===== src/rtl/vertex_assembler.sv =====
// Vertex assembler: buffers transformed vertices in a small FIFO and groups them
// into points, lines or triangles presented to the rasterizer over valid/ready.
module vertex_assembler #(
   parameter int DEPTH = 4,
   parameter int CNTW  = 16
) (
   input  logic            CLK,
   input  logic            RESET_N,
   input  logic [63:0]     Vertex,
   input  logic            NewVertex,
   output logic            stall,
   input  logic [1:0]      prim_mode,
   input  logic            flush,
   output logic            prim_valid,
   input  logic            prim_ready,
   output logic [63:0]     prim_v0,
   output logic [63:0]     prim_v1,
   output logic [63:0]     prim_v2,
   output logic [1:0]      prim_size,
   output logic [CNTW-1:0] prim_total
);

   localparam int AW = (DEPTH > 2) ? $clog2(DEPTH) : 1;
   localparam logic [AW:0] FULL_C = (AW+1)'(DEPTH);

   typedef enum logic {GATHER = 1'b0, EMIT = 1'b1} state_t;

   logic [63:0]     mem_q [DEPTH];
   logic [AW-1:0]   wr_ptr_q, rd_ptr_q;
   logic [AW:0]     count_q, count_d;
   logic [63:0]     slot0_q, slot1_q, slot2_q;
   logic [1:0]      idx_q, n_q, target_s;
   state_t          state_q;
   logic            stall_q, valid_q;
   logic [63:0]     v0_q, v1_q, v2_q;
   logic [1:0]      size_q;
   logic [CNTW-1:0] total_q;
   logic            push_s, pop_s;

   function automatic logic [1:0] mode_size(input logic [1:0] mode);
      case (mode)
         2'd1:    mode_size = 2'd2;
         2'd2:    mode_size = 2'd3;
         default: mode_size = 2'd1;
      endcase
   endfunction

   // Handshake decode and next FIFO occupancy; target size is live only before the first slot fills
   always_comb begin
      push_s   = NewVertex && !stall_q;
      target_s = (idx_q == 2'd0) ? mode_size(prim_mode) : n_q;
      pop_s    = (state_q == GATHER) && (count_q != '0) && (idx_q != target_s);
      if (push_s && !pop_s) begin
         count_d = count_q + (AW+1)'(1);
      end else if (pop_s && !push_s) begin
         count_d = count_q - (AW+1)'(1);
      end else begin
         count_d = count_q;
      end
   end

   // FIFO storage needs no reset: occupancy and pointers define validity
   always_ff @(posedge CLK) begin
      if (push_s) begin
         mem_q[wr_ptr_q] <= Vertex;
      end
   end

   // FIFO control, gather/emit FSM and registered outputs
   always_ff @(posedge CLK or negedge RESET_N) begin
      if (!RESET_N) begin
         wr_ptr_q <= '0;
         rd_ptr_q <= '0;
         count_q  <= '0;
         stall_q  <= 1'b0;
         slot0_q  <= 64'd0;
         slot1_q  <= 64'd0;
         slot2_q  <= 64'd0;
         idx_q    <= 2'd0;
         n_q      <= 2'd1;
         state_q  <= GATHER;
         valid_q  <= 1'b0;
         v0_q     <= 64'd0;
         v1_q     <= 64'd0;
         v2_q     <= 64'd0;
         size_q   <= 2'd0;
         total_q  <= '0;
      end else begin
         if (push_s) begin
            wr_ptr_q <= wr_ptr_q + AW'(1);
         end
         if (pop_s) begin
            rd_ptr_q <= rd_ptr_q + AW'(1);
         end
         count_q <= count_d;
         stall_q <= (count_d == FULL_C);
         case (state_q)
            GATHER: begin
               if (flush) begin
                  // a vertex popped in this cycle is dropped along with the partial slots
                  idx_q <= 2'd0;
               end else if ((idx_q != 2'd0) && (idx_q == n_q)) begin
                  v0_q    <= slot0_q;
                  v1_q    <= (n_q >= 2'd2) ? slot1_q : 64'd0;
                  v2_q    <= (n_q == 2'd3) ? slot2_q : 64'd0;
                  size_q  <= n_q;
                  valid_q <= 1'b1;
                  state_q <= EMIT;
               end else if (pop_s) begin
                  case (idx_q)
                     2'd0:    slot0_q <= mem_q[rd_ptr_q];
                     2'd1:    slot1_q <= mem_q[rd_ptr_q];
                     default: slot2_q <= mem_q[rd_ptr_q];
                  endcase
                  if (idx_q == 2'd0) begin
                     n_q <= target_s;
                  end
                  idx_q <= idx_q + 2'd1;
               end
            end
            EMIT: begin
               if (prim_ready) begin
                  valid_q <= 1'b0;
                  total_q <= total_q + CNTW'(1);
                  idx_q   <= 2'd0;
                  state_q <= GATHER;
               end
            end
            default: begin
               state_q <= GATHER;
            end
         endcase
      end
   end

   assign stall      = stall_q;
   assign prim_valid = valid_q;
   assign prim_v0    = v0_q;
   assign prim_v1    = v1_q;
   assign prim_v2    = v2_q;
   assign prim_size  = size_q;
   assign prim_total = total_q;

endmodule


===== config.mk =====
export PLATFORM = ihp-sg13g2
export DESIGN_NAME = vertex_assembler
export DESIGN_NICKNAME = d
export VERILOG_FILES = /design/src/rtl/vertex_assembler.sv
export SDC_FILE = /design/constraint.sdc
export NUM_CORES = 1
export LEC_CHECK = 0
export BUFFER_PORTS_ARGS = -buffer_cell sg13g2_buf_4
export CAP_MARGIN = 20
export CORE_ASPECT_RATIO = 0.8
export CORE_MARGIN = 20
export CORE_UTILIZATION = 43
export DETAILED_ROUTE_END_ITERATION = 10
export SETUP_SLACK_MARGIN = 0.3
export SYNTH_ARGS = -nofsm -noshare
export SYNTH_HDL_FRONTEND = slang
export SYNTH_SLANG_ARGS = --single-unit

===== constraint.sdc =====
create_clock -name CLK -period 3 [get_ports CLK]
set_input_delay 0.45 -clock CLK [delete_from_list [all_inputs] [get_ports CLK]]
set_output_delay 0.45 -clock CLK [all_outputs]
set_load 0.02 [all_outputs]

## Yosys cells after proc, flatten, opt, wreduce, memory -nomap -nowiden

Memories as Yosys holds them, arrays and structs flattened.
Index checks and enable logic that the tools add are counted.
Widths: inputs -> output; s select.

- Register bits: 416
- RAM bits: 256
- Output and inout port bits: 212
- Word-level logic and storage cells: 81
- Memories: 1

Memories:

| memory | words | bits a word | rd ports | clocked after memory_dff | write ports | line | source |
|---|---|---|---|---|---|---|---|
| mem_q | 4 | 64 | 1 | 0 | 1 | 28 | `logic [63:0] mem_q [DEPTH];` |

- Add/sub/neg operators: 6
- Magnitude comparators: 1
- Equal/unequal tests: 12
- Multiplexer cells: 21
- Bitwise gates (word level): 4
- Reduce and logical (&&, ||, !) cells: 20

Operator list:

| operator | number |
|---|---|
| $mux 64 | 2 |
| $add 16x1->16 const B | 1 |
| $reduce_and 5->1 | 3 |
| $mux 2 | 5 |
| $reduce_and 3->1 | 3 |
| $mux 1 | 8 |
| $pmux 2 s2 | 2 |
| $add 2x1->2 const B | 3 |
| $logic_and 1x1->1 | 6 |
| $mux 3 | 2 |
| $ne 3x3->1 const B | 2 |
| $eq 2x1->1 const B | 2 |
| $eq 2x2->1 const B | 2 |
| $ne 2x2->1 const B | 2 |
| $not 1->1 | 4 |
| $pmux 1 s2 | 2 |
| $add 3x1->3 const B | 1 |
| $eq 3x3->1 const B | 1 |
| $logic_not 1->1 | 3 |
| $reduce_bool 3->1 | 1 |
| $sub 3x1->3 const B | 1 |
| $eq 2x2->1 | 1 |
| $ge 2x2->1 const B | 1 |
| $logic_not 2->1 | 1 |
| other kinds (5) | 5 |

## Logic depth before layout (Yosys ltp)

Gate-level depths: netlist (run 1).

- Word-level depth: 9
- Gate-level depth with buffers: 10

## Worst setup path after synthesis (run 1)

No wires, ideal clock.

- Path type: input to register
- Start: input flush
- End: register v0_q[0] (netlist: prim_v0[0])
- Arrival time: 1231 ps
- Required time: 2878 ps
- Slack: 1647 ps
- Stages on the path: 8
- Path buffers: 5
- Path through: buf_1 > or2_1 > buf_1 > nor2_1 > buf_4 > buf_8 > buf_8 > mux2_1

- Longest elaborated chain between the ends: 2

RTL lines:

| item | line | source |
|---|---|---|
| start: declaration | 13 | `input logic flush,` |
| $not 1->1 (no line) | n/a |  |
| $reduce_and 3->1 (no line) | n/a |  |
| end signal: assignment | 103 | `v0_q <= slot0_q;` |
| end: declaration | 35 | `logic [63:0] v0_q, v1_q, v2_q;` |

No other way between the ends.
A chain may end at the register's enable or synchronous reset.

## Worst setup path after layout (run 1)

- Start: register n_q[1]
- End: register slot1_q[11], read port of mem_q

- Longest elaborated chain between the ends: 4

RTL lines:

| item | line | source |
|---|---|---|
| start: declaration | 32 | `logic [1:0] idx_q, n_q, target_s;` |
| start signal: assignment | 116 | `n_q <= target_s;` |
| $mux 2 / $eq 2x2->1 (equally long branches) | 51, 102 |  |
| $ne 2x2->1 / $logic_and 1x1->1 (equally long branches) | 52, 102 |  |
| $logic_and 1x1->1 / $not 1->1 (equally long branches) | n/a |  |
| $reduce_and 5->1 (no line) * | n/a |  |
| end: declaration | 31 | `logic [63:0] slot0_q, slot1_q, slot2_q;` |

Mark *: on every way between the ends. The rest lies on a longest branch, timed or not.

==> run_results.csv, run 1 <==
group,metric,value,unit
run_status,status,"complete, but fails checks",
run_status,failed_checks,"max-fanout violations",
global_routing,grt-ovfl-total,0,
power,worst_ir_drop_vdd,0.00563,V
floorplanning,ioPinCount,283,
drt,postRouteAntennaNets,0,
layout,fill_cells,5763,
power,power.leakage,3920,nW
sta,fmax,475,MHz
sta,fin_setup_tns,0,ps
floorplanning,die-area,148000,um2
floorplanning,dieWidth,426,um
synth,syn_area,51100,um2
layout,final_cell_area,62300,um2
sta,drv_fanout,1,
cts,clockBufferDepth,3,
layout,drive_gt1_share,16.7,%
sta,period_share,70.2,%
cts,ctsResizeCount,0,
power,p_sw,0.00773,W
global_routing,grt_antenna_before_repair,0,
cts,hold_buffers,0,
synth,yosys.area.top_type_share,64.4,%
drt,drtPass1Iterations,5,
cts,postCtsSetupBuffers,0,
synth,synth_warnings,1,
synth,syn_inst,1750,
placed_design,place_congestion,0.512,
power,p_seq_share,53.1,%
drt,routed_wl,93000,um
drt,route.metal3.wl,40000,um
layout,final_core_util,53.5,%
synth,synthTopCellsByArea,"dfrbpq_1 (64%), mux2_1 (23%), mux4_1 (4.8%), and2_1 (2.3%), buf_8 (1.7%)",
layout,num_antenna_cells,0,
synth,synth.avg_cell_area,29.2,um2
synth,ys_seq_area_share,64.4,%
drt,viasPerCell,6.11,
floorplanning,die_height,348,um
cts,cts_sinks,672,
critical_path,worstSetupPathType,"reg2reg",
synth,synth_flop_cell,"dfrbpq_1",
drt,drt_iter0_markers,533,
run,drv_cap,0,
cts,clk_latency,340,ps
placed_design,dp_hpwl,72300,um
drt,wl_metal4,1010,um
power,pwr-share-clk,22.8,%
cts,cts-root-buf,"buf_16",
drt,post_drt_wl_per_cell,37.0,um
sta,final.setup_skew,12.0,ps
sta,setup_violations,0,
layout,nNetsFinal,2576,
sta,finalHoldViolations,0,
drt,drc,0,
floorplanning,core,116000,um2
power,internal_power,0.0280,W
synth,synth_largest_area_cell,"dfrbpq_1",
critical_path,start_kind,"register",
sta,hold_ws,285,ps
cts,h-tree-depth,4,
global_routing,grt_max_degree,17,
layout,multiInputGateArea,16400,um2
synth,ys_ff_latch,672,
power,comb_power_share,24.1,%
layout,ff_latch_area,32900,um2
sta,maxSlewViolCount,0,
layout,area_growth,21.8,%
sta,slew-limit-headroom,81.6,%
power,powerDensity,573,nW/um2
critical_path,path_max_fanout,8,
placed_design,dpl-instance-area,57200,um2
sta,rsz0062_at_grt,"false",
drt,metal2_length,52100,um
floorplanning,taps,0,
power,swShare,21.7,%
placed_design,portBuffers,282,
cts,clk_pin_slew_worst_paths,30,ps
worst_hold_path,min_path_type,"reg2reg",
cts,cts_tree,"done",
power,p_total,0.0357,W
sta,period_needed,2110,ps
critical_path,required,3220,ps
synth,synthTopCellsByCount,"dfrbpq_1 (672), mux2_1 (647), and2_1 (131), mux4_1 (64), buf_1 (37)",
synth,synth.most_common_cell,"dfrbpq_1",
global_routing,grt_pass1_wl,138000,um
critical_path,crit_arrival,2320,ps
cts,tritoncts.num_buffers,101,
critical_path,end_kind,"register",
sta,tightest_slew,461,ps
floorplanning,rows,80,
synth,synth.distinct_cells,31,
floorplanning,initial_core_util,43.9,%
global_routing,grt_use_total,8.07,%
global_routing,grt_pass1_vias,17200,
drt,via_count,15400,
==> final cells by class <==
type,count,share of cell area [%]
clock buffers,113,8.23
inverters,11,0.0961
multi-input cells,941,26.4
flip-flops and latches,672,52.8
tie cells,256,2.98
repair buffers,522,9.50
==> logic make-up after synthesis <==
family,Yosys count,share of synthesized area (%)
buffers and inverters,136,3.49
other,1,0.0142
multiplexers,711,27.7
XOR/XNOR,24,0.681
flip-flops,672,64.4
AND/OR/NAND/NOR,190,3.41
AO/OA/AOI/OAI,16,0.312
==> layer usage <==
metal / track usage (%) / part of all wire [%] / vias to the layer above
Metal4: 0.0648 / 1.1 / 2
Metal1: - / - / 8122
Metal3: 12.7 / 43 / 104
Metal5: 0 / 0.0021 / -
Metal2: 20.3 / 56 / 7132
==> flip-flops by register name (all words and copies together), names as in the netlist <==
name        flops
mem_q         256
rd_ptr_q        2
prim_v2        64
stall           1
slot1_q        64
prim_size       2
wr_ptr_q        2
count_q         3
idx_q           2
slot0_q        64
prim_v0        64
n_q             2
slot2_q        64
prim_total     16
prim_v1        64
prim_valid      1
state_q         1
==> power groups by stage <==
stage,Combinational (W),Sequential [W],Clock (W)
floorplan,0.00595,0.0188,0
finish,0.00860,0.0189,0.00814
detailed placement,0.00873,0.0191,0
CTS,0.00877,0.0190,0.00822
global route,0.00933,0.0193,0.00852
global placement,0.00861,0.0190,0
==> per-stage QoR <==
| step | std cells | setup slack [ps] |
|---|---|---|
| 6_report | 2515 | 895 |
| 5_1_grt | 2515 | 731 |
| 4_1_cts | 2515 | 888 |
| 3_5_place_dp | 2402 | 879 |
| 3_3_place_gp | 2402 | 964 |
| 2_1_floorplan | 2005 | 1650 |
==> cell usage in the layout, fill, tap and decap left out, types with 2 or more instances in the layout <==
cell type,count
buf_8,2
and3_1,2
and2_1,131
xnor2_1,21
inv_1,11
nor2b_1,6
nand2_1,8
nand3_1,9
nor3_1,12
o21ai_1,10
and4_1,2
nand3b_1,2
mux4_1,64
nand4_1,6
nor2_1,6
xor2_1,3
buf_4,285
a21o_1,2
a21oi_1,2
tiehi,256
nand2b_1,2
buf_2,18
mux2_1,647
buf_1,217
buf_16,113
dfrbpq_1,672
==> final timing paths <==
| check | startpoint | endpoint | slack, ps | depth (start not counted) |
|---|---|---|---|---|
| max in group asynchronous | RESET_N | prim_v1[6]$_DFFE_PN0P_ | 1730 | 5 |
| min reg2reg | prim_total[15]$_DFFE_PN0P_ | prim_total[15]$_DFFE_PN0P_ | 290 | 1 |
| max | n_q[1]$_DFFE_PN0P_ | slot1_q[11]$_DFFE_PN0P_ | 890 | 8 |
| min | prim_total[15]$_DFFE_PN0P_ | prim_total[15]$_DFFE_PN0P_ | 290 | 1 |
| min in group asynchronous | RESET_N | prim_total[10]$_DFFE_PN0P_ | 330 | 1 |
| max reg2reg | n_q[1]$_DFFE_PN0P_ | slot1_q[11]$_DFFE_PN0P_ | 890 | 8 |
==> worst max-delay path, cell delays in order, from the launching register on <==
cell and delay (ps):
dfrbpq_1 210, buf_1 180, xnor2_1 130, a221oi_1 380, nand3_1 230, buf_1 260
buf_4 180, buf_1 220, mux2_1 190
Power figures use the tool's default switching activity.
==> inputs of run 2 (changes only) <==
Settings changed: ABC_AREA set to 1.
Clock period 3 ns to 2 ns, I/O delays scaled along.
==> run 2 against run 1 <==
Net effect: the flow still finishes with violations (max-fanout violations); wire length rose by 12%; critical path type unchanged; highest routed layer unchanged; largest cell class unchanged; synthesized cell count grew 60%; largest power group unchanged; critical endpoint is now n_q[1]$_DFFE_PN0P_; clock skew increased by 9.3 ps; die area up 0.60%; total power rose by 52%; sequential power rose by 48%.
==> run_results.csv, run 2 <==
group,metric,value,unit
sta,maxSlewViolCount,0,
drt,drtPass1Iterations,5,
synth,syn_area,51500,um2
floorplanning,core,118000,um2
synth,yosys.area.top_type_share,63.9,%
critical_path,cp-startpoint,"idx_q[0]$_DFFE_PN0P_",
cts,cts_tree,"done",
global_routing,grt-ovfl-total,0,
drt,wl_metal4,1850,um
layout,area_growth,27.5,%
sta,final.setup_skew,21.4,ps
global_routing,grt_antenna_before_repair,0,
critical_path,end_kind,"register",
sta,hold_ws,183,ps
sta,fmax,561,MHz
sta,period_share,89.1,%
layout,largest_register,"mem_q",
power,power.leakage,3800,nW
cts,clk_pin_slew_worst_paths,30,ps
sta,period_needed,1780,ps
critical_path,reg2reg_from,"idx_q[0]$_DFFE_PN0P_",
worst_hold_path,min_path_type,"in2reg",
layout,num_antenna_cells,0,
critical_path,crit_arrival,2000,ps
placed_design,portBuffers,282,
drt,metal2_length,53700,um
synth,synthTopCellsByCount,"dfrbpq_1 (672), nand2_1 (561), o21ai_1 (517), inv_1 (285), a21oi_1 (199)",
layout,largest_register_ffs,256,
synth,syn_inst,2803,
sta,setup_violations,0,
global_routing,grt_pass1_wl,156000,um
drt,drt_iter0_markers,838,
layout,nNetsFinal,3793,
synth,synth_largest_area_cell,"dfrbpq_1",
drt,viasPerCell,5.68,
floorplanning,die_height,349,um
placed_design,dp_hpwl,80300,um
worst_hold_path,worstHoldStart,"Vertex[39]",
cts,clockBufferDepth,3,
drt,via_count,21200,
cts,h-tree-depth,4,
layout,drive_gt1_share,16.3,%
global_routing,grt_pass1_vias,21900,
cts,tritoncts.num_buffers,101,
floorplanning,ioPinCount,283,
drt,post_drt_wl_per_cell,27.9,um
sta,slew-limit-headroom,81.7,%
cts,clk_latency,350,ps
critical_path,worstSetupPathType,"reg2reg",
layout,final_cell_area,65700,um2
critical_path,path_max_fanout,4,
drt,drc,0,
drt,routed_wl,104000,um
critical_path,timing.critical_path.mode_cell,"buf_1",
synth,synth_flop_cell,"dfrbpq_1",
global_routing,grt_use_total,8.84,%
synth,synth_warnings,1,
sta,rsz0062_at_grt,"true",
global_routing,grt_max_degree,17,
synth,synthTopCellsByArea,"dfrbpq_1 (64%), o21ai_1 (9.1%), nand2_1 (7.9%), a21oi_1 (3.5%), inv_1 (3.0%)",
critical_path,max_stage_delay,200,ps
sta,fin_setup_tns,0,ps
power,powerDensity,825,nW/um2
sta,finalHoldViolations,0,
critical_path,slowest_stage,"dfrbpq_2",
power,worst_ir_drop_vdd,0.0197,V
run_status,failed_checks,"max-fanout violations",
cts,cts-root-buf,"buf_16",
floorplanning,taps,0,
floorplanning,die-area,149000,um2
synth,synth.most_common_cell,"dfrbpq_1",
layout,final_cell_mix,"dfrbpq_1 (669), nand2_1 (551), o21ai_1 (517)",
critical_path,start_kind,"register",
run_status,status,"complete, but fails checks",
critical_path,crit_chain,"nor2_2 -> nand3_1 -> buf_1 -> buf_1 -> buf_1 -> buf_1 -> buf_1 -> buf_1 -> buf_1 -> buf_1 -> buf_1 -> buf_1 -> buf_2 -> buf_1 -> buf_1 -> buf_1 -> buf_1 -> buf_1 -> buf_2 -> nand2_2 -> o21ai_1",
floorplanning,dieWidth,427,um
drt,route.metal3.wl,48600,um
sta,drv_fanout,1,
sta,tightest_slew,458,ps
synth,synth.avg_cell_area,18.4,um2
layout,mostFrequentLayoutCell,"dfrbpq_1",
floorplanning,initial_core_util,43.5,%
run,drv_cap,0,
synth,synth.distinct_cells,28,
placed_design,dpl-instance-area,58800,um2
synth,ys_seq_area_share,63.9,%
floorplanning,rows,81,
drt,postRouteAntennaNets,0,
critical_path,required,2220,ps
placed_design,place_congestion,0.489,
cts,cts_sinks,672,
synth,ys_ff_latch,672,
[run 2: changes by cell type after synthesis, sizes merged, moves of 9 or more]
cell,change
buf,+75
and2,-130
o21ai,+507
nand3,+69
nand2,+595
a22oi,+63
inv,+275
nor2,+69
mux4,-64
xnor2,-9
a21oi,+197
mux2,-583
[run 2: critical path, delay by kind of cell, from the launching register on]
family | cells | cell delay, ps
compound gates | 1 | 40
buf+inv | 17 | 1150
flops | 1 | 200
simple gates | 3 | 290
[run 2: repair_timing]
action,4_1_cts,5_1_grt
gates resized for setup,4,110
pin swaps,8,10
endpoints found under the setup margin,171,262
setup buffers,31,36
hold buffers,0,0
cloned,0,0
[run 2: cell families (layout without fill, tap and decap cells)]
logic type / Yosys count / in the layout / synth area share [%]
buffers and inverters: 486 / 1160 / 7.53
and+or+nand+nor: 785 / 785 / 11.9
xor gates and xnor gates: 14 / 14 / 0.395
other: 1 / 256 / 0.0141
muxes: 64 / 64 / 2.26
DFF: 672 / 672 / 63.9
AOI/OAI and AO/OA: 781 / 781 / 14.0
[run 2: final cells by class]
class	instances	area, um2
Fill cell	6204	52700
Clock buffer	113	5130
Timing Repair Buffer	761	9440
Tie cell	256	1860
Multi-Input combinational cell	1644	14700
Sequential cell	672	32900
Inverter	286	1570
[run 2: metrics by stage]
stage | std cells | total power, W | setup WS, ps | util, %
after floorplan | 3058 | 0.0354 | 549 | -
after global placement | 3549 | 0.0408 | 46.3 | 49.7
after detailed placement | 3552 | 0.0411 | 38.0 | 49.7
after CTS | 3696 | 0.0536 | 297 | 54.3
after global routing | 3732 | 0.0567 | 76.6 | 55.5
final | 3732 | 0.0542 | 218 | 55.5
[run 2: power breakdown]
| group | switching (W) | total [W] | internal, W |
|---|---|---|---|
| clock network | 0.00401 | 0.0122 | 0.00819 |
| logic | 0.00810 | 0.0140 | 0.00593 |
| registers | 0.00185 | 0.0279 | 0.0261 |
[run 2: final timing paths]
check / depth (start not counted) / slack [ps] / endpoint
worst min-delay path: 3 / 180 / mem_q[3][39]$_DFFE_PP_
min in group asynchronous: 2 / 330 / slot1_q[30]$_DFFE_PN0P_
worst max-delay path: 21 / 220 / n_q[1]$_DFFE_PN0P_
worst max register to register: 21 / 220 / n_q[1]$_DFFE_PN0P_
worst min register to register: 1 / 280 / prim_total[15]$_DFFE_PN0P_
max in group asynchronous: 4 / 1130 / prim_v1[18]$_DFFE_PN0P_
[run 2: routing by layer]
metal / GRT usage, % / up-vias / part of all wire, %
Metal1: - / 11300 / -
Metal2: 20.4 / 9522 / 52
Metal3: 15.3 / 319 / 47
Metal4: 0.0477 / 3 / 1.8
Metal5: 0 / - / 0.042
==> inputs of run 3 (changes only) <==
--- a/config.mk
+++ b/config.mk
@@ -13,5 +13,4 @@
 export CORE_UTILIZATION = 43
 export DETAILED_ROUTE_END_ITERATION = 10
-export SETUP_SLACK_MARGIN = 0.3
 export SYNTH_ARGS = -nofsm -noshare
 export SYNTH_HDL_FRONTEND = slang
==> constraint.sdc (replaced) <==
create_clock -name CLK -period 2 [get_ports CLK]
set_input_delay 0.4 -clock CLK [delete_from_list [all_inputs] [get_ports CLK]]
set_output_delay 0.4 -clock CLK [all_outputs]
set_load 0.02 [all_outputs]
==> run 3 against run 2 <==
Net effect: worst setup slack gained 26 ps; maximum frequency grew 1.5%; register-to-register slack gained 30 ps; the flow still finishes with violations (max-fanout violations); final cell count shrank 1.8%; hold slack gained 95 ps; count of clock-buffer cells in the layout is the same; die area is the same; clock power is essentially flat; non-clock buffer count shrank 68.
==> run_results.csv, run 3 (synthesized netlist as in run 2, its figures left out) <==
group,metric,value,unit
placed_design,dp_hpwl,79900,um
critical_path,crit_chain,"nor2_2 -> inv_1 -> nand2_1 -> nand3_1 -> nand3_1 -> nand3_1 -> nor4_2 -> buf_8 -> buf_8 -> buf_8 -> buf_1 -> buf_1 -> o21ai_1",
global_routing,grt_use_total,8.78,%
run_status,failed_checks,"max-fanout violations",
sta,period_share,87.8,%
critical_path,endpoint,"slot1_q[25]$_DFFE_PN0P_",
cts,clk_latency,350,ps
power,swShare,25.8,%
critical_path,r2r-end,"slot1_q[25]$_DFFE_PN0P_",
run_status,status,"complete, but fails checks",
critical_path,start_kind,"register",
drt,route.metal3.wl,48300,um
drt,drc,0,
power,worst_ir_drop_vdd,0.0209,V
drt,routed_wl,103000,um
cts,clockBufferDepth,3,
sta,drv_fanout,1,
critical_path,cp-startpoint,"idx_q[1]$_DFFE_PN0P_",
sta,tightest_slew,426,ps
critical_path,end_kind,"register",
sta,maxSlewViolCount,0,
floorplanning,ioPinCount,283,
placed_design,place_congestion,0.487,
sta,slew-limit-headroom,83.0,%
critical_path,crit_arrival,1980,ps
power,comb_power_share,24.5,%
power,p_total,0.0532,W
sta,fin_setup_tns,0,ps
worst_hold_path,hold_depth,3,
power,powerDensity,829,nW/um2
critical_path,reg2reg_from,"idx_q[1]$_DFFE_PN0P_",
floorplanning,core,118000,um2
layout,final_cell_mix,"dfrbpq_1 (672), nand2_1 (561), o21ai_1 (517)",
global_routing,grt_pass1_vias,21800,
cts,cts_tree,"done",
drt,via_count,20800,
layout,largest_register_ffs,256,
layout,final_cell_area,64100,um2
floorplanning,rows,81,
global_routing,grt_max_degree,17,
layout,mostFrequentLayoutCell,"dfrbpq_1",
critical_path,required,2220,ps
critical_path,max_stage_delay,220,ps
critical_path,path_max_fanout,8,
sta,fmax,570,MHz
cts,clk_pin_slew_worst_paths,20,ps
power,p_sw,0.0137,W
drt,viasPerCell,5.68,
placed_design,portBuffers,282,
cts,cts_sinks,672,
sta,hold_ws,278,ps
sta,finalHoldViolations,0,
global_routing,grt-ovfl-total,0,
layout,nNetsFinal,3725,
sta,rsz0062_at_grt,"false",
cts,ctsResizeCount,0,
global_routing,grt_pass1_wl,155000,um
critical_path,worstSetupPathType,"reg2reg",
layout,largest_register,"mem_q",
cts,cts-root-buf,"buf_16",
floorplanning,initial_core_util,43.5,%
cts,tritoncts.num_buffers,101,
critical_path,timing.critical_path.buf_inv,6,
drt,drt_iter0_markers,897,
critical_path,r2r_slack,240,ps
sta,setup_violations,0,
cts,h-tree-depth,4,
worst_hold_path,min_path_type,"in2reg",
critical_path,cp_top_family,"buffers and inverters",
global_routing,grt_antenna_before_repair,0,
critical_path,cp_num_cells,13,
power,power.leakage,3840,nW
drt,post_drt_wl_per_cell,28.0,um
layout,area_growth,24.5,%
power,pwr-share-clk,23.0,%
floorplanning,taps,0,
sta,period_needed,1760,ps
floorplanning,dieWidth,427,um
layout,fill_cells,6375,
floorplanning,die-area,149000,um2
critical_path,r2r_cells,13,
critical_path,slowest_stage,"dfrbpq_1",
run,drv_cap,0,
sta,final.setup_skew,11.8,ps
layout,drive_gt1_share,15.6,%
drt,metal2_length,53000,um
floorplanning,die_height,349,um
drt,highest_layer,"Metal4",
placed_design,dpl-instance-area,59000,um2
drt,drtPass1Iterations,4,
layout,num_antenna_cells,0,
drt,wl_metal4,1360,um
power,p_seq_share,52.5,%
drt,postRouteAntennaNets,0,
power,internal_power,0.0394,W
-- run 3: cell types whose count changed in the layout (fill, tap and decap cells not counted), moves of 3 or more --
cell | previous run | this run
nand2_2 | 53 | 43
buf_8 | 45 | 37
nand2_1 | 551 | 561
buf_16 | 136 | 113
buf_2 | 52 | 63
dfrbpq_1 | 669 | 672
buf_1 | 336 | 287
dfrbpq_2 | 3 | 0
-- run 3: routing by layer --
layer,vias to the layer above,track usage (%)
Metal1,11200,-
Metal2,9396,20.3
Metal3,226,15.3
Metal4,0,0
Metal5,-,0
-- run 3: repair_timing --
item                                    CTS  global route
endpoints found under the hold margin     0             0
setup buffers                             0             2
endpoints found under the setup margin    0             4
hold buffers                              0             0
-- run 3: worst min-delay path by stage --
stage | startpoint | end | slack [ps]
after floorplan | mem_q[0][0]$_DFFE_PP_ | mem_q[0][0]$_DFFE_PP_ | 270
after global placement | prim_total[15]$_DFFE_PN0P_ | prim_total[15]$_DFFE_PN0P_ | 270
after detailed placement | prim_total[15]$_DFFE_PN0P_ | prim_total[15]$_DFFE_PN0P_ | 270
after CTS | prim_mode[0] | n_q[0]$_DFFE_PN1P_ | 200
after global routing | prim_mode[0] | n_q[0]$_DFFE_PN1P_ | 210
final | prim_mode[0] | n_q[0]$_DFFE_PN1P_ | 280
-- run 3: layout make-up --
class / count / area (um2) / share of cell area [%]
Sequential cell: 672 / 32900 / 51.3
Multi-Input combinational cell: 1644 / 14700 / 22.9
Timing Repair Buffer: 693 / 7970 / 12.4
Clock buffer: 113 / 5130 / 7.99
Tie cell: 256 / 1860 / 2.90
Inverter: 286 / 1560 / 2.44
-- run 3: power by group through the flow --
| stage | clock network [W] | logic (W) | registers (W) |
|---|---|---|---|
| 6_report | 0.0123 | 0.0130 | 0.0279 |
| 5_1_grt | 0.0128 | 0.0146 | 0.0283 |
| 4_1_cts | 0.0123 | 0.0132 | 0.0280 |
| 3_5_place_dp | 0 | 0.0131 | 0.0281 |
| 3_3_place_gp | 0 | 0.0129 | 0.0280 |
| 2_1_floorplan | 0 | 0.00726 | 0.0282 |
-- run 3: worst register-to-register path: cells and delay by family (launching register included) --
| family | cells | stage delay, ps |
|---|---|---|
| buffers and inverters | 6 | 720 |
| and+or+nand+nor | 6 | 650 |
| DFF | 1 | 220 |
| AOI/OAI and AO/OA | 1 | 50 |
-- run 3: metrics by stage --
step / setup WS, ps / utilization, % / instances
2_1_floorplan: 449 / - / 3058
3_3_place_gp: 110 / 49.8 / 3546
3_5_place_dp: -78.5 / 49.8 / 3549
4_1_cts: 112 / 54.2 / 3662
5_1_grt: 28.4 / 54.2 / 3664
6_report: 244 / 54.2 / 3664
